The PDK used here is IHP SG13G2 with a modified .lib file: the timing, capacitance and power values were changed, while the .lef, .gds and wire RC files are unchanged. All results below are for the modified .lib, and differ from what the original PDK gives.

File: config.mk
export PLATFORM = ihp-sg13g2
export DESIGN_NAME = pmem_arbiter
export DESIGN_NICKNAME = d
export VERILOG_FILES = /design/src/rtl/pmem_arbiter.sv
export SDC_FILE = /design/constraint.sdc
export NUM_CORES = 2
export LEC_CHECK = 0
export BUFFER_PORTS_ARGS = -buffer_cell sg13g2_buf_2
export CORE_AREA = 20 20 455 458
export DETAILED_ROUTE_END_ITERATION = 10
export DIE_AREA = 0 0 475 478
export GPL_TIMING_DRIVEN = 1
export LIB_FILES = /design/modified/sg13g2_stdcell_typ_1p20V_25C.lib
export PLACE_DENSITY = 0.59
export SETUP_SLACK_MARGIN = 0.3
export SLEW_MARGIN = 40
export SYNTH_ARGS = -nofsm -noshare
export SYNTH_HDL_FRONTEND = slang
export SYNTH_SLANG_ARGS = --single-unit
export TNS_END_PERCENT = 30
File: constraint.sdc
create_clock -name clk -period 2.2 [get_ports clk]
set_input_delay 0.11 -clock clk [delete_from_list [all_inputs] [get_ports clk]]
set_output_delay 0.11 -clock clk [all_outputs]
set_load 0.1 [all_outputs]
File: src/rtl/pmem_arbiter.sv
// ----------------------------------------------------------------------------
// pmem_arbiter
//
// Shares the single physical-memory port between the I-cache and D-cache
// line-fill paths. One cache-line transaction is in flight at a time; when both
// caches ask in the same idle cycle the side that was not granted last wins.
// The granted request is latched so that pmem_* stays stable while memory
// works, and the returned line is registered per requester. A pm_error, or
// memory going quiet for too long, becomes an error response to the requester.
//
// Parameters
//   ADDR_W   pmem address width
//   LINE_W   cache line width
//   TIMEOUT  max BUSY cycles without pmem_resp before an error response
//
// Ports
//   clk, rst                  clock, synchronous active-high reset
//   i_read, i_address         I-cache line read request (held until i_resp)
//   i_rdata, i_resp, i_error  I-cache completion (one-cycle pulse)
//   d_read, d_write           D-cache line read / writeback request
//   d_address, d_wdata        D-cache request address and writeback line
//   d_rdata, d_resp, d_error  D-cache completion (one-cycle pulse)
//   pmem_read, pmem_write     command to physical memory
//   pmem_address, pmem_wdata  latched address / write line to memory
//   pmem_rdata, pmem_resp     line and completion from memory
//   pm_error                  memory error, terminates the transaction
// ----------------------------------------------------------------------------
module pmem_arbiter #(
    parameter int ADDR_W  = 32,
    parameter int LINE_W  = 256,
    parameter int TIMEOUT = 1023
) (
    input  logic              clk,
    input  logic              rst,

    input  logic              i_read,
    input  logic [ADDR_W-1:0] i_address,
    output logic [LINE_W-1:0] i_rdata,
    output logic              i_resp,
    output logic              i_error,

    input  logic              d_read,
    input  logic              d_write,
    input  logic [ADDR_W-1:0] d_address,
    input  logic [LINE_W-1:0] d_wdata,
    output logic [LINE_W-1:0] d_rdata,
    output logic              d_resp,
    output logic              d_error,

    output logic              pmem_read,
    output logic              pmem_write,
    output logic [ADDR_W-1:0] pmem_address,
    output logic [LINE_W-1:0] pmem_wdata,
    input  logic [LINE_W-1:0] pmem_rdata,
    input  logic              pmem_resp,
    input  logic              pm_error
);

    localparam int              TMR_W   = $clog2(TIMEOUT + 1);
    localparam logic [TMR_W-1:0] TMR_MAX = TMR_W'(TIMEOUT);

    typedef enum logic [1:0] {
        IDLE,
        BUSY,
        RESP
    } state_t;

    state_t             state;
    state_t             state_next;

    logic               owner_d;       // 1: current transaction belongs to the D-cache
    logic               last_grant_d;  // side granted most recently, for round-robin
    logic               op_write;
    logic               err_q;
    logic [ADDR_W-1:0]  addr_q;
    logic [LINE_W-1:0]  wdata_q;
    logic [LINE_W-1:0]  i_line_q;
    logic [LINE_W-1:0]  d_line_q;
    logic [TMR_W-1:0]   timer;

    logic               pending_i;
    logic               pending_d;
    logic               grant_valid;
    logic               grant_d;
    logic               busy_ok;
    logic               busy_err;

    // Arbitration and BUSY completion decode. Requests are only looked at in
    // IDLE, so anything that rises during BUSY/RESP simply waits its turn.
    always_comb begin
        pending_i   = i_read;
        pending_d   = d_read | d_write;
        grant_valid = 1'b0;
        grant_d     = 1'b0;
        busy_ok     = 1'b0;
        busy_err    = 1'b0;
        state_next  = state;

        case (state)
            IDLE: begin
                if (pending_i && pending_d) begin
                    grant_valid = 1'b1;
                    grant_d     = ~last_grant_d;
                end else if (pending_d) begin
                    grant_valid = 1'b1;
                    grant_d     = 1'b1;
                end else if (pending_i) begin
                    grant_valid = 1'b1;
                    grant_d     = 1'b0;
                end
                if (grant_valid) begin
                    state_next = BUSY;
                end
            end
            BUSY: begin
                // pm_error overrides a simultaneous pmem_resp; the timeout only
                // fires when memory has said nothing at all this cycle.
                busy_ok  = pmem_resp & ~pm_error;
                busy_err = pm_error | (~pmem_resp & (timer == TMR_MAX));
                if (busy_ok || busy_err) begin
                    state_next = RESP;
                end
            end
            RESP: begin
                state_next = IDLE;
            end
            default: begin
                state_next = IDLE;
            end
        endcase
    end

    // State register plus the latched transaction. The RESP->IDLE gap gives the
    // requester a cycle to drop its request before the next arbitration.
    always_ff @(posedge clk) begin
        if (rst) begin
            state        <= IDLE;
            owner_d      <= 1'b0;
            last_grant_d <= 1'b0;
            op_write     <= 1'b0;
            err_q        <= 1'b0;
            addr_q       <= '0;
            wdata_q      <= '0;
            i_line_q     <= '0;
            d_line_q     <= '0;
            timer        <= '0;
        end else begin
            state <= state_next;

            if (grant_valid) begin
                owner_d      <= grant_d;
                last_grant_d <= grant_d;
                op_write     <= grant_d & d_write;
                addr_q       <= grant_d ? d_address : i_address;
                if (grant_d) begin
                    wdata_q <= d_wdata;
                end
                timer <= '0;
                err_q <= 1'b0;
            end

            if (state == BUSY) begin
                if (busy_ok) begin
                    err_q <= 1'b0;
                    // Writebacks leave the D-side line untouched.
                    if (!op_write) begin
                        if (owner_d) begin
                            d_line_q <= pmem_rdata;
                        end else begin
                            i_line_q <= pmem_rdata;
                        end
                    end
                end else if (busy_err) begin
                    err_q <= 1'b1;
                end else if (timer != TMR_MAX) begin
                    timer <= timer + TMR_W'(1);
                end
            end
        end
    end

    // Memory-side outputs come only from latched state, never from the caches.
    assign pmem_read    = (state == BUSY) & ~op_write;
    assign pmem_write   = (state == BUSY) &  op_write;
    assign pmem_address = addr_q;
    assign pmem_wdata   = wdata_q;

    assign i_resp  = (state == RESP) & ~owner_d;
    assign d_resp  = (state == RESP) &  owner_d;
    assign i_error = i_resp & err_q;
    assign d_error = d_resp & err_q;
    assign i_rdata = i_line_q;
    assign d_rdata = d_line_q;

endmodule
File: ihp-sg13g2_excerpts/config.mk
# From ihp-sg13g2/config.mk (excerpt)
# A value set with ?= is a default, which the design's own settings replace.
export DONT_USE_CELLS += \
sg13g2_lgcp_1 \
sg13g2_sighold \
sg13g2_slgcp_1 \
sg13g2_dfrbp_2
export IO_PLACER_V ?= Metal2
export IO_PLACER_H ?= Metal3
export CORE_MARGIN ?= 17.5
export PLACE_DENSITY ?= 0.65
export MIN_ROUTING_LAYER    ?= Metal2
export MAX_ROUTING_LAYER    ?= Metal5
File: ihp-sg13g2_excerpts/tech.lef
# From ihp-sg13g2/lef/sg13g2_tech.lef (excerpt)
LAYER Metal2
  TYPE ROUTING ;
  DIRECTION VERTICAL ;
  PITCH 0.48 ;
  WIDTH 0.20 ;
END Metal2
LAYER Metal3
  TYPE ROUTING ;
  DIRECTION HORIZONTAL ;
  PITCH 0.42 ;
  WIDTH 0.20 ;
END Metal3
LAYER Metal4
  TYPE ROUTING ;
  DIRECTION VERTICAL ;
  PITCH 0.48 ;
  WIDTH 0.20 ;
END Metal4
LAYER Metal5
  TYPE ROUTING ;
  DIRECTION HORIZONTAL ;
  PITCH 0.42 ;
  WIDTH 0.20 ;
END Metal5
# From ihp-sg13g2/lef/sg13g2_stdcell.lef (excerpt)
SITE CoreSite
  CLASS CORE ;
  SIZE 0.48 BY 3.78 ;
END CoreSite
File: ihp-sg13g2_excerpts/setRC.tcl
# From ihp-sg13g2/setRC.tcl (excerpt)
# Resistance in kohm and capacitance in pF, per um of wire. Final timing uses extracted values instead.
set_layer_rc -layer Metal2 -resistance 2.53519E-03 -capacitance 1.69121E-04
set_layer_rc -layer Metal3 -resistance 1.54329E-03 -capacitance 1.82832E-04
set_layer_rc -layer Metal4 -resistance 6.31424E-04 -capacitance 1.66454E-04
set_layer_rc -layer Metal5 -resistance 6.84051E-04 -capacitance 8.57431E-05
set_wire_rc -signal -resistance 2.07259E-03 -capacitance 1.73072E-04
set_wire_rc -clock -resistance 2.48603E-03 -capacitance 1.44812E-04
File: ihp-sg13g2_excerpts/modified/cells.lib
/* Modified .lib (not the original IHP SG13G2 values) */
/* Excerpt of the modified library that the flow read. It holds, for a selection of cell families,
   the type with the most total area after synthesis. Some cells of the worst setup path after
   layout are included. Some of that path's arcs have their delay table, with only the index points
   near the path's slews and loads. Further tables are examples, with their first few index points
   only. Everything else is left out. */
/* /design/modified/sg13g2_stdcell_typ_1p20V_25C.lib (modified) */
library (sg13g2_stdcell_typ_1p20V_25C) {
  delay_model : table_lookup;
  capacitive_load_unit (1,pf);
  leakage_power_unit : "1pW";
  time_unit : "1ns";
  voltage_unit : "1V";
  nom_voltage : 1.2;
  power_lut_template (POWER_7x7ds1) {
    variable_1 : input_transition_time;
    variable_2 : total_output_net_capacitance;
  }
  lu_table_template (TIMING_DELAY_7x7ds1) {
    variable_1 : input_net_transition;
    variable_2 : total_output_net_capacitance;
  }
  power_lut_template (passive_POWER_7x1ds1) {
    variable_1 : input_transition_time;
  }
  cell (sg13g2_a21oi_1) {
    area : 9.072;
    cell_leakage_power : 53.8042;
    pin (Y) {
      direction : "output";
      function : "!((A1*A2)+B1)";
      timing () {
        related_pin : "A1";
        timing_sense : negative_unate;
        timing_type : combinational;
        cell_rise (TIMING_DELAY_7x7ds1) {
          index_1 ("0.0186, 0.0966, 0.174, 0.3294");
          index_2 ("0.001, 0.0234, 0.039");
          values ( \
            "0.0492557, 0.187638, 0.282173", \
            "0.0762802, 0.22172, 0.3167", \
            "0.0910734, 0.250375, 0.346563", \
            "0.109453, 0.300908, 0.403407" \
          );
        }
      }
      internal_power () {
        related_pin : "B1";
        rise_power (POWER_7x7ds1) {
          index_1 ("0.0186, 0.0966");
          index_2 ("0.001, 0.0234");
          values ( \
            "0.00280007, 0.00335874", \
            "0.00272585, 0.00304801" \
          );
        }
      }
    }
    pin (A1) {
      direction : "input";
      capacitance : 0.00367698;
      rise_capacitance : 0.00364282;
      fall_capacitance : 0.00371114;
    }
    pin (A2) {
      direction : "input";
      capacitance : 0.00372038;
      rise_capacitance : 0.0037769;
      fall_capacitance : 0.00366386;
    }
    pin (B1) {
      direction : "input";
      capacitance : 0.00351151;
      rise_capacitance : 0.00359754;
      fall_capacitance : 0.0034255;
    }
  }
  cell (sg13g2_and3_2) {
    area : 12.7008;
    pin (X) {
      direction : "output";
      function : "(A*B*C)";
      timing () {
        related_pin : "C";
        timing_sense : positive_unate;
        timing_type : combinational;
        cell_rise (TIMING_DELAY_7x7ds1) {
          index_1 ("0.174, 0.3294, 0.6408");
          index_2 ("0.001, 0.0468");
          values ( \
            "0.261537, 0.394469", \
            "0.314637, 0.452575", \
            "0.395839, 0.54202" \
          );
        }
      }
    }
    pin (A) {
      direction : "input";
      capacitance : 0.00263109;
      rise_capacitance : 0.00262725;
      fall_capacitance : 0.00263494;
    }
    pin (B) {
      direction : "input";
      capacitance : 0.00259968;
      rise_capacitance : 0.00264795;
      fall_capacitance : 0.0025514;
    }
    pin (C) {
      direction : "input";
      capacitance : 0.00260368;
      rise_capacitance : 0.00266354;
      fall_capacitance : 0.00254381;
    }
  }
  cell (sg13g2_and4_1) {
    area : 14.5152;
    cell_leakage_power : 88.1072;
    pin (X) {
      direction : "output";
      function : "(A*B*C*D)";
    }
    pin (A) {
      direction : "input";
      capacitance : 0.00244086;
      rise_capacitance : 0.00242709;
      fall_capacitance : 0.00245463;
    }
    pin (B) {
      direction : "input";
      capacitance : 0.00257066;
      rise_capacitance : 0.00260617;
      fall_capacitance : 0.00253515;
    }
    pin (C) {
      direction : "input";
      capacitance : 0.00256593;
      rise_capacitance : 0.00261102;
      fall_capacitance : 0.00252083;
    }
    pin (D) {
      direction : "input";
      capacitance : 0.00257412;
      rise_capacitance : 0.00262894;
      fall_capacitance : 0.0025193;
    }
  }
  cell (sg13g2_buf_8) {
    area : 23.5872;
    cell_leakage_power : 270.149;
    pin (X) {
      direction : "output";
      function : "A";
      timing () {
        related_pin : "A";
        timing_sense : positive_unate;
        timing_type : combinational;
        cell_rise (TIMING_DELAY_7x7ds1) {
          index_1 ("0.0186, 0.0966, 0.174");
          index_2 ("0.001, 0.1872, 0.312");
          values ( \
            "0.0860404, 0.198215, 0.26577", \
            "0.144265, 0.25825, 0.325576", \
            "0.182145, 0.299154, 0.366335" \
          );
        }
      }
    }
    pin (A) {
      direction : "input";
      capacitance : 0.0108785;
      rise_capacitance : 0.0110602;
      fall_capacitance : 0.0106969;
    }
  }
  cell (sg13g2_dfrbpq_1) {
    area : 48.9888;
    cell_leakage_power : 188.891;
    pin (Q) {
      direction : "output";
      function : "IQ";
    }
    pin (CLK) {
      direction : "input";
      capacitance : 0.00329592;
      rise_capacitance : 0.00353353;
      fall_capacitance : 0.00301871;
      internal_power () {
        rise_power (passive_POWER_7x1ds1) {
          index_1 ("0.0186, 0.0966");
          values ( \
            "0.0166807, 0.0160974" \
          );
        }
      }
    }
    pin (D) {
      direction : "input";
      capacitance : 0.00168935;
      rise_capacitance : 0.00167734;
      fall_capacitance : 0.00170137;
    }
    pin (RESET_B) {
      direction : "input";
      capacitance : 0.00605313;
      rise_capacitance : 0.00606494;
      fall_capacitance : 0.00604327;
    }
    ff (IQ,IQN) {
      clear : "RESET_B'";
      clocked_on : "CLK";
      next_state : "D";
    }
  }
  cell (sg13g2_dfrbpq_2) {
    area : 50.8032;
    pin (Q) {
      direction : "output";
      function : "IQ";
      timing () {
        related_pin : "CLK";
        timing_sense : non_unate;
        timing_type : rising_edge;
        cell_fall (TIMING_DELAY_7x7ds1) {
          index_1 ("0.0186, 0.0966");
          index_2 ("0.001, 0.0468");
          values ( \
            "0.238518, 0.327712", \
            "0.292253, 0.381344" \
          );
        }
      }
    }
    pin (CLK) {
      direction : "input";
      capacitance : 0.00330708;
      rise_capacitance : 0.00354509;
      fall_capacitance : 0.00302939;
    }
    pin (D) {
      direction : "input";
      capacitance : 0.0016937;
      rise_capacitance : 0.00168186;
      fall_capacitance : 0.00170556;
    }
    pin (RESET_B) {
      direction : "input";
      capacitance : 0.00610556;
      rise_capacitance : 0.00611789;
      fall_capacitance : 0.00609529;
    }
    ff (IQ,IQN) {
      clear : "RESET_B'";
      clocked_on : "CLK";
      next_state : "D";
    }
  }
  cell (sg13g2_inv_1) {
    area : 5.4432;
    cell_leakage_power : 28.9815;
    pin (Y) {
      direction : "output";
      function : "!(A)";
      timing () {
        related_pin : "A";
        timing_sense : negative_unate;
        timing_type : combinational;
        cell_rise (TIMING_DELAY_7x7ds1) {
          index_1 ("0.0186, 0.0966, 0.174");
          index_2 ("0.001, 0.0234, 0.039");
          values ( \
            "0.0230325, 0.0950845, 0.143513", \
            "0.0446134, 0.142664, 0.193023", \
            "0.0553944, 0.180354, 0.236585" \
          );
        }
      }
    }
    pin (A) {
      direction : "input";
      capacitance : 0.00318287;
      rise_capacitance : 0.00324031;
      fall_capacitance : 0.00312544;
    }
  }
  cell (sg13g2_mux2_1) {
    area : 18.144;
    cell_leakage_power : 108.389;
    pin (X) {
      direction : "output";
      function : "(!S*A0)+(S*A1)";
      timing () {
        related_pin : "A0";
        timing_sense : positive_unate;
        timing_type : combinational;
        cell_rise (TIMING_DELAY_7x7ds1) {
          index_1 ("0.0186, 0.0966");
          index_2 ("0.001, 0.0234");
          values ( \
            "0.0754296, 0.142855", \
            "0.109336, 0.177079" \
          );
        }
      }
    }
    pin (A0) {
      direction : "input";
      capacitance : 0.00272494;
      rise_capacitance : 0.00276655;
      fall_capacitance : 0.00268332;
    }
    pin (A1) {
      direction : "input";
      capacitance : 0.00282692;
      rise_capacitance : 0.00286836;
      fall_capacitance : 0.00278547;
    }
    pin (S) {
      direction : "input";
      capacitance : 0.0049493;
      rise_capacitance : 0.00499466;
      fall_capacitance : 0.00490395;
    }
  }
  cell (sg13g2_nand2_1) {
    area : 7.2576;
    cell_leakage_power : 34.9356;
    pin (Y) {
      direction : "output";
      function : "!(A*B)";
      timing () {
        related_pin : "B";
        timing_sense : negative_unate;
        timing_type : combinational;
        cell_fall (TIMING_DELAY_7x7ds1) {
          index_1 ("0.0966, 0.174, 0.3294, 0.6408");
          index_2 ("0.001, 0.0234");
          values ( \
            "0.0978988, 0.270698", \
            "0.121313, 0.322029", \
            "0.151426, 0.406041", \
            "0.191429, 0.536764" \
          );
        }
      }
      internal_power () {
        related_pin : "B";
        rise_power (POWER_7x7ds1) {
          index_1 ("0.0186, 0.0966");
          index_2 ("0.001, 0.0234, 0.039");
          values ( \
            "0.00255114, 0.0027441, 0.00271182", \
            "0.00235163, 0.00256606, 0.00257286" \
          );
        }
      }
    }
    pin (A) {
      direction : "input";
      capacitance : 0.00349198;
      rise_capacitance : 0.00354244;
      fall_capacitance : 0.00344151;
    }
    pin (B) {
      direction : "input";
      capacitance : 0.00360353;
      rise_capacitance : 0.0037462;
      fall_capacitance : 0.00346084;
    }
  }
  cell (sg13g2_nor2_1) {
    area : 7.2576;
    cell_leakage_power : 65.5096;
    pin (Y) {
      direction : "output";
      function : "!(A+B)";
      timing () {
        related_pin : "B";
        timing_sense : negative_unate;
        timing_type : combinational;
        cell_rise (TIMING_DELAY_7x7ds1) {
          index_1 ("0.0186, 0.0966");
          index_2 ("0.001, 0.0234");
          values ( \
            "0.0567099, 0.268614", \
            "0.0933093, 0.325101" \
          );
        }
      }
    }
    pin (A) {
      direction : "input";
      capacitance : 0.00282783;
      rise_capacitance : 0.00280133;
      fall_capacitance : 0.00285434;
    }
    pin (B) {
      direction : "input";
      capacitance : 0.00271473;
      rise_capacitance : 0.00278328;
      fall_capacitance : 0.00264617;
    }
  }
  cell (sg13g2_o21ai_1) {
    area : 9.072;
    cell_leakage_power : 87.3816;
    pin (Y) {
      direction : "output";
      function : "!((A1+A2)*B1)";
      timing () {
        related_pin : "A1";
        timing_sense : negative_unate;
        timing_type : combinational;
        cell_rise (TIMING_DELAY_7x7ds1) {
          index_1 ("0.0186, 0.0966, 0.174");
          index_2 ("0.001, 0.0234, 0.039");
          values ( \
            "0.0741941, 0.248226, 0.367392", \
            "0.105837, 0.284196, 0.403676", \
            "0.126411, 0.314979, 0.434897" \
          );
        }
      }
    }
    pin (A1) {
      direction : "input";
      capacitance : 0.0043493;
      rise_capacitance : 0.00446879;
      fall_capacitance : 0.00422981;
    }
    pin (A2) {
      direction : "input";
      capacitance : 0.00430937;
      rise_capacitance : 0.00455053;
      fall_capacitance : 0.00406822;
    }
    pin (B1) {
      direction : "input";
      capacitance : 0.00414042;
      rise_capacitance : 0.00425651;
      fall_capacitance : 0.00402434;
    }
  }
  cell (sg13g2_or3_1) {
    area : 12.7008;
    cell_leakage_power : 87.7846;
    pin (X) {
      direction : "output";
      function : "(A+B+C)";
      timing () {
        related_pin : "A";
        timing_sense : positive_unate;
        timing_type : combinational;
        cell_rise (TIMING_DELAY_7x7ds1) {
          index_1 ("0.0186, 0.0966");
          index_2 ("0.001, 0.0234, 0.039");
          values ( \
            "0.0884423, 0.18111, 0.240993", \
            "0.144456, 0.237663, 0.297491" \
          );
        }
      }
    }
    pin (A) {
      direction : "input";
      capacitance : 0.00280177;
      rise_capacitance : 0.00281319;
      fall_capacitance : 0.00279035;
    }
    pin (B) {
      direction : "input";
      capacitance : 0.00272984;
      rise_capacitance : 0.00276953;
      fall_capacitance : 0.00269015;
    }
    pin (C) {
      direction : "input";
      capacitance : 0.00259533;
      rise_capacitance : 0.00269934;
      fall_capacitance : 0.00249132;
    }
  }
  cell (sg13g2_tiehi) {
    area : 7.2576;
    cell_leakage_power : 45.8722;
    pin (L_HI) {
      direction : "output";
      function : "1";
    }
  }
}
(results with the modified .lib)
# Word-level counts from Yosys, hierarchy flattened
# Cells that the tools add are included.
[classes] addsub=1 mul=0 div_mod_pow=0 order_cmp=0 eq_ne=6 shifts=0 n_mux=23 n_bitwise=15 n_reduce_logical=7
[ops] op="10-bit two-way mux" n=5
[ops] op="32-bit two-way mux" n=1
[ops] op="1-bit two-way mux" n=14
[ops] op="10-bit by 1-bit adder with 10-bit output (second input constant)" n=1
[ops] op="10-bit equality test (second input constant)" n=1
[ops] op="10-bit inequality test (second input constant)" n=1
[ops] op="1-bit bitwise AND" n=9
[ops] op="4-bit AND reduction" n=2
[ops] op="2-bit two-way mux" n=2
[ops] op="2-bit inequality test (second input constant)" n=2
[ops] op="1-bit NOT" n=4
[ops] op="2-bit case mux with 2 select lines" n=1
[ops] op="2-bit AND reduction" n=2
[ops] op="2-bit by 1-bit equality test with 1-bit output (second input constant)" n=1
[ops] op="2-bit equality test (second input constant)" n=1
[ops] op="2-bit zero test" n=1
[ops] op="1-bit bitwise OR" n=2
[ops] op="1-bit logical AND" n=1
[ops] op="1-bit logical OR" n=1
[word_totals] register_bits=815 latchBits=0 ram_bits=0 romBits=0 output_inout_bits=806 n_memories=0

# Longest topological paths before layout
[depth] word_depth=10 mapped_depth=8 ltp_nobuf=4

# Worst setup path after synthesis
# No wires, ideal clock.
[synth_path] path_type="register to output" start="register state[1]" end="output port i_error" t_arrival_ns=2.405 required_ns=2.090 slack_ns=-0.315 stages_incl_launch_ff=4 n_path_buf=0 cell_sequence="dfrbpq_1 nor2b_1 nor2b_1 and2_1"
[synth_between] elab_chain_len=3
[synth_lines] element="from (decl)" line="68" source="state_t state;"
[synth_lines] element="from (signal assigned)" line="148" source="state <= state_next;"
[synth_lines] element="2-bit equality test" line="188" source="assign i_resp = (state == RESP) & ~owner_d;"
[synth_lines] element="1-bit bitwise AND" line="188"
[synth_lines] element="net i_resp" line="39" source="output logic i_resp,"
[synth_lines] element="1-bit bitwise AND" line="190" source="assign i_error = i_resp & err_q;"
[synth_lines] element="to (decl)" line="40" source="output logic i_error,"
# The timed path passes the listed nets, and every way through them passes these cells.

# Worst setup path after layout
[layout_path] start="register state[0]" end="register wdata_q[202] (netlist: pmem_wdata[202])"
[layout_between] elab_chain_len=3 word_cells_on_any_way=4 cone_classes="2 x mux; 2 x reduce/logical"
[layout_lines] element="2-bit zero test (*)" line="99" source="case (state)"
[layout_lines] element="1-bit two-way mux" line="99"
[layout_lines] element="2-bit AND reduction (no source line) (*)"
[layout_lines] element="to (signal assigned)" line="156" source="wdata_q <= d_wdata;"
[layout_lines] element="to (decl)" line="76" source="logic [LINE_W-1:0] wdata_q;"
# Mark *: on every way between the ends. The rest lies on a longest branch, timed or not.
# A chain may end at the register's enable or synchronous reset.

# Use of the excerpt's cells after synthesis
[synth_cell_usage] cell_type="dfrbpq_1" n=815 total_area_um2=39925.9
[synth_cell_usage] cell_type="nand2_1" n=1346 total_area_um2=9768.7
[synth_cell_usage] cell_type="a21oi_1" n=607 total_area_um2=5506.7
[synth_cell_usage] cell_type="buf_8" n=108 total_area_um2=2547.4
[synth_cell_usage] cell_type="mux2_1" n=37 total_area_um2=671.3
[synth_cell_usage] cell_type="inv_1" n=68 total_area_um2=370.1
[synth_cell_usage] cell_type="o21ai_1" n=36 total_area_um2=326.6
[synth_cell_usage] cell_type="and4_1" n=6 total_area_um2=87.1
[synth_cell_usage] cell_type="nor2_1" n=8 total_area_um2=58.1
[synth_cell_usage] cell_type="or3_1" n=2 total_area_um2=25.4
[synth_cell_usage] cell_type="and3_2" n=1 total_area_um2=12.7
[synth_cell_usage] cell_type="tiehi" n=1 total_area_um2=7.3
[synth_cell_usage] cell_type="types not in the excerpt (20)" n=630 total_area_um2=9191.8
[synth_cell_usage] cell_type="total" n=3665 total_area_um2=68499.0

# Cell delays on the worst setup path of the routed design
# With extracted wires. A load is pins plus wire; the timer also models wire resistance, so a delay can differ from the table's value at that load.
[layout_path_start] path_type="register to register" launch_clock_arrival_ns=0.6639
[layout_arcs] cell_type="dfrbpq_2" pins="CLK to Q" edges="rise to fall" wire_delay_in_ns=0.0000 input_transition_ns=0.0449 load_pF=0.0192 arc_delay_ns=0.2920
[layout_arcs] cell_type="nor2_1" pins="B to Y" edges="fall to rise" wire_delay_in_ns=0.0002 input_transition_ns=0.0602 load_pF=0.0230 arc_delay_ns=0.2948
[layout_arcs] cell_type="and3_2" pins="C to X" edges="rise to rise" wire_delay_in_ns=0.0006 input_transition_ns=0.3248 load_pF=0.0311 arc_delay_ns=0.4034
[layout_arcs] cell_type="buf_8" pins="A to X" edges="rise to rise" wire_delay_in_ns=0.0004 input_transition_ns=0.1342 load_pF=0.0786 arc_delay_ns=0.2089
[layout_arcs] cell_type="buf_8" pins="A to X" edges="rise to rise" wire_delay_in_ns=0.0006 input_transition_ns=0.0838 load_pF=0.0431 arc_delay_ns=0.1601
[layout_arcs] cell_type="buf_2" pins="A to X" edges="rise to rise" wire_delay_in_ns=0.0011 input_transition_ns=0.0556 load_pF=0.0127 arc_delay_ns=0.1415
[layout_arcs] cell_type="buf_1" pins="A to X" edges="rise to rise" wire_delay_in_ns=0.0001 input_transition_ns=0.0581 load_pF=0.0429 arc_delay_ns=0.2876
[layout_arcs] cell_type="nand2_1" pins="B to Y" edges="rise to fall" wire_delay_in_ns=0.0005 input_transition_ns=0.2765 load_pF=0.0049 arc_delay_ns=0.1822
[layout_arcs] cell_type="a21oi_1" pins="A1 to Y" edges="fall to rise" wire_delay_in_ns=0.0000 input_transition_ns=0.1134 load_pF=0.0040 arc_delay_ns=0.0995
[layout_path_end] t_arrival_ns=2.7374 required_ns=2.6780 slack_ns=-0.0593

(results with the modified .lib)
==> results by group <==
Pwr
  – Switching power: 10.17 mW
  – Sw Ratio: 19.19%
  – Clock Power Share: 27.0%
  – Internal Power: 42.83 mW
  – LEAKAGE: 4054 nW
  – Logic gate share of total power: 13.1%
  – PwrDens: 479.8 nW/µm²
  – Seq pwr share: 59.9%
  – Maximum VDD drop: 41.63 mV

Global route
  – Metal3 Usage GRT: 22.15%
  – Metal4 Track Usage GR: 0.8164%
  – First-pass GRT wire length: 329300 µm
  – GRT overflow: 0
  – Largest net degree at the start of global routing: 17
  – Antenna violations before repair: 7
  – GR peak layer: Metal2
  – GRT Util Overall: 13.09%
  – Vias in the first global route: 37895
  – GR Layer Usage Metal2: 30.09%

Logic synthesis
  – Synth Flop Type: dfrbpq_1
  – Syn avg cell area: 18.69 µm²
  – Mapped Cells: 3665
  – Cell area after synthesis: 68500 µm²
  – Cell with the most instances after synthesis: nand2_1
  – Synth top area share: 58.29%
  – Area leader, netlist: dfrbpq_1
  – Synth cell count leaders: nand2_1 (1346), dfrbpq_1 (815), a21oi_1 (607)
  – Yosys warns: 1
  – FF+latch count, synth: 815
  – Synth top area cells: dfrbpq_1 (58%), nand2_1 (14%), a21oi_1 (8.0%)
  – Register area share after synthesis: 58.29%
  – Distinct cells, synth: 32

Routing
  – Average vias per placed instance: 5.333
  – DRT Wirelength: 241800 µm
  – Initial DRC count: 2118
  – DRC Markers: 0
  – Antenna viol nets, final: 0
  – Wire per inst: 35.07 µm
  – Vias post-DR: 36772
  – Drt pass-1 iters: 5

Worst setup path
  – Slowest cell delay on critical path: 0.40 ns
  – Crit path max fanout: 8
  – Critical path's top delay family: simple AND/OR/NAND/NOR gates
  – CP Cell Sequence: nor2_1, and3_2, buf_8, buf_8, buf_2, buf_1, nand2_1, a21oi_1
  – Crit path launch type: register
  – Worst endpoint required time: 2.68 ns
  – Data arrival time of the worst path: 2.74 ns
  – Most used cell, CP: buf_8
  – CP endpoint kind: register
  – CP max-delay cell: and3_2
  – Internal reg-to-reg setup slack: -0.06 ns
  – Critical path class: reg -> reg
  – Worst Path Buf+Inv: 4

Die
  – Die ar.: 227100 µm²
  – Die X: 475 µm
  – Die H: 478 µm
  – Cell Rows: 115
  – I/O Pins: 1389
  – Tapcell count: 0
  – Initial Utilization: 36.27%
  – Core area: 188800 µm²

Cells and area
  – Layout cell share with drive strength beyond 1: 40.26%
  – Area Overhead vs Synth: 61.26%
  – Nets: 7466
  – Post-route design area: 110500 µm²
  – Final Util: 58.50%

Place
  – Input/output buffers: 1388
  – Pre-CTS WS: -0.3542 ns
  – RePlAce Congestion: 0.6351
  – HPWL after detailed placement: 193600 µm
  – Post-Place Cell Area: 86250 µm²

Clocking
  – TritonCTS buffer count: 119
  – H-tree levels: 4
  – Reg clk slew, reported paths: 0.04 ns
  – CTS tree: done
  – Clock buffer depth: 3
  – Clock sink count: 815
  – Clock root cell: buf_16
  – Clock Latency Late Sink: 0.68 ns

STA
  – Crit path time final: 2.259 ns
  – RSZ-0062 raised after global routing: yes
  – Setup ws final: -0.05931 ns
  – Worst rel slew slack: 81.55%
  – Final Setup Violations: 58
  – Worst Tran Pin Value: 0.4627 ns
  – Period utilisation layout: 102.7%
  – Worst clock skew: 0.02417 ns
  – Max-fanout violation count: 1
  – Hold Fails Final Rpt: 0
  – Slew Viols, Final: 0
  – Fmax: 442.6 MHz

Run
  – Max_cap viols: 0

Worst hold path
  – Hold Crit Class: in -> reg

Run status
  – Status: finished, violations left
  – Failing checks: max-fanout violations, negative setup slack
## placed cells by master, fill, tap and decap left out, types with 2 or more instances in the layout
cell type / Yosys / final
and4_1: 6 / 5
and2_2: 0 / 4
a21oi_2: 200 / 293
nor2b_1: 6 / 4
nand2_2: 200 / 575
antennanp: 0 / 3
tiehi: 1 / 815
nor2_1: 8 / 5
mux2_1: 37 / 37
nand3b_1: 3 / 3
nor2b_2: 1 / 3
buf_16: 56 / 286
nand2b_1: 2 / 2
and2_1: 9 / 5
a221oi_1: 3 / 3
buf_8: 108 / 98
buf_1: 94 / 234
nor2_2: 2 / 5
nand2_1: 1346 / 971
dlygate4sd3_1: 0 / 583
o21ai_1: 36 / 36
nand4_1: 8 / 8
dfrbpq_1: 815 / 812
a21oi_1: 607 / 514
nand3_1: 6 / 6
nor3_2: 0 / 3
buf_2: 15 / 1476
inv_1: 68 / 68
buf_4: 17 / 26
or3_1: 2 / 2
dfrbpq_2: 0 / 3
## stage by stage
| step | hold slack (ns) | instances | setup TNS (ns) | total power [mW] |
|---|---|---|---|---|
| floorplan | 0.2540 | 4479 | 0 | 36.27 |
| global placement | 0.3715 | 6083 | -4.319 | 37.84 |
| detailed placement | 0.3762 | 6091 | -23.13 | 37.87 |
| CTS | 0.08779 | 6862 | -1.968 | 52.79 |
| global route | 0.1346 | 6895 | -64.33 | 53.92 |
| finish | 0.2205 | 6895 | -1.118 | 53.00 |
## power by group through the flow
stage | Sequential, mW | Combinational, mW | Clock [mW]
floorplan | 34.2 | 2.04 | 0
global placement | 32.1 | 5.72 | 0
detailed placement | 32.1 | 5.74 | 0
CTS | 31.7 | 6.71 | 14.4
global route | 31.7 | 7.27 | 14.9
finish | 31.7 | 6.96 | 14.3
## per-layer routing
metal   up-vias  routed length, µm
Metal1    18204                  -
Metal2    17452             117800
Metal3     1092             112300
Metal4       24              11550
Metal5        -                184
## worst paths after layout
kind,end,startpoint,depth (start not counted)
worst min register to register,d_rdata[50],d_rdata[50],2
worst max register to register,pmem_wdata[202],state[0],8
worst max-delay path,pmem_wdata[202],state[0],8
worst min-delay path,timer[1],d_read,5
## cells by family after synthesis
logic type	Yosys count	share of synthesized area, %
simple gates	1608	18.38
other cells	1	0.01060
mux	37	0.9801
compound gates	846	12.82
flops	815	58.29
buf+inv	358	9.522
## sequential cells by signal, summed over array words and instances (netlist names)
name / cells
state: 2
i_rdata: 256
err_q: 1
pmem_wdata: 256
op_write: 1
d_rdata: 256
last_grant_d: 1
timer: 10
pmem_address: 32
## timing repair
| action | CTS | global route |
|---|---|---|
| pin swaps | 97 | 147 |
| setup buffers | 58 | 30 |
| gates resized for setup | 506 | 505 |
| hold endpoints to repair | 809 | 0 |
| hold buffers | 583 | 0 |
| endpoints found under the setup margin | 799 | 820 |
## worst register-to-register path: cells and delay by family (launching register included)
family / cells / stage delay, ns
DFF: 1 / 0.29
AOI/OAI and AO/OA: 1 / 0.10
buffers and inverters: 4 / 0.80
and+or+nand+nor: 3 / 0.87
## cell type report
cell class / instances / area [µm²]
clock buffers: 130 / 5861
fillers: 9436 / 78370
tie cells: 815 / 5915
flip-flops and latches: 815 / 39930
repair buffers: 2573 / 34410
diodes: 3 / 16.33
multi-input cells: 2491 / 23960
inverters: 68 / 370.1
Power figures use the tool's default switching activity.
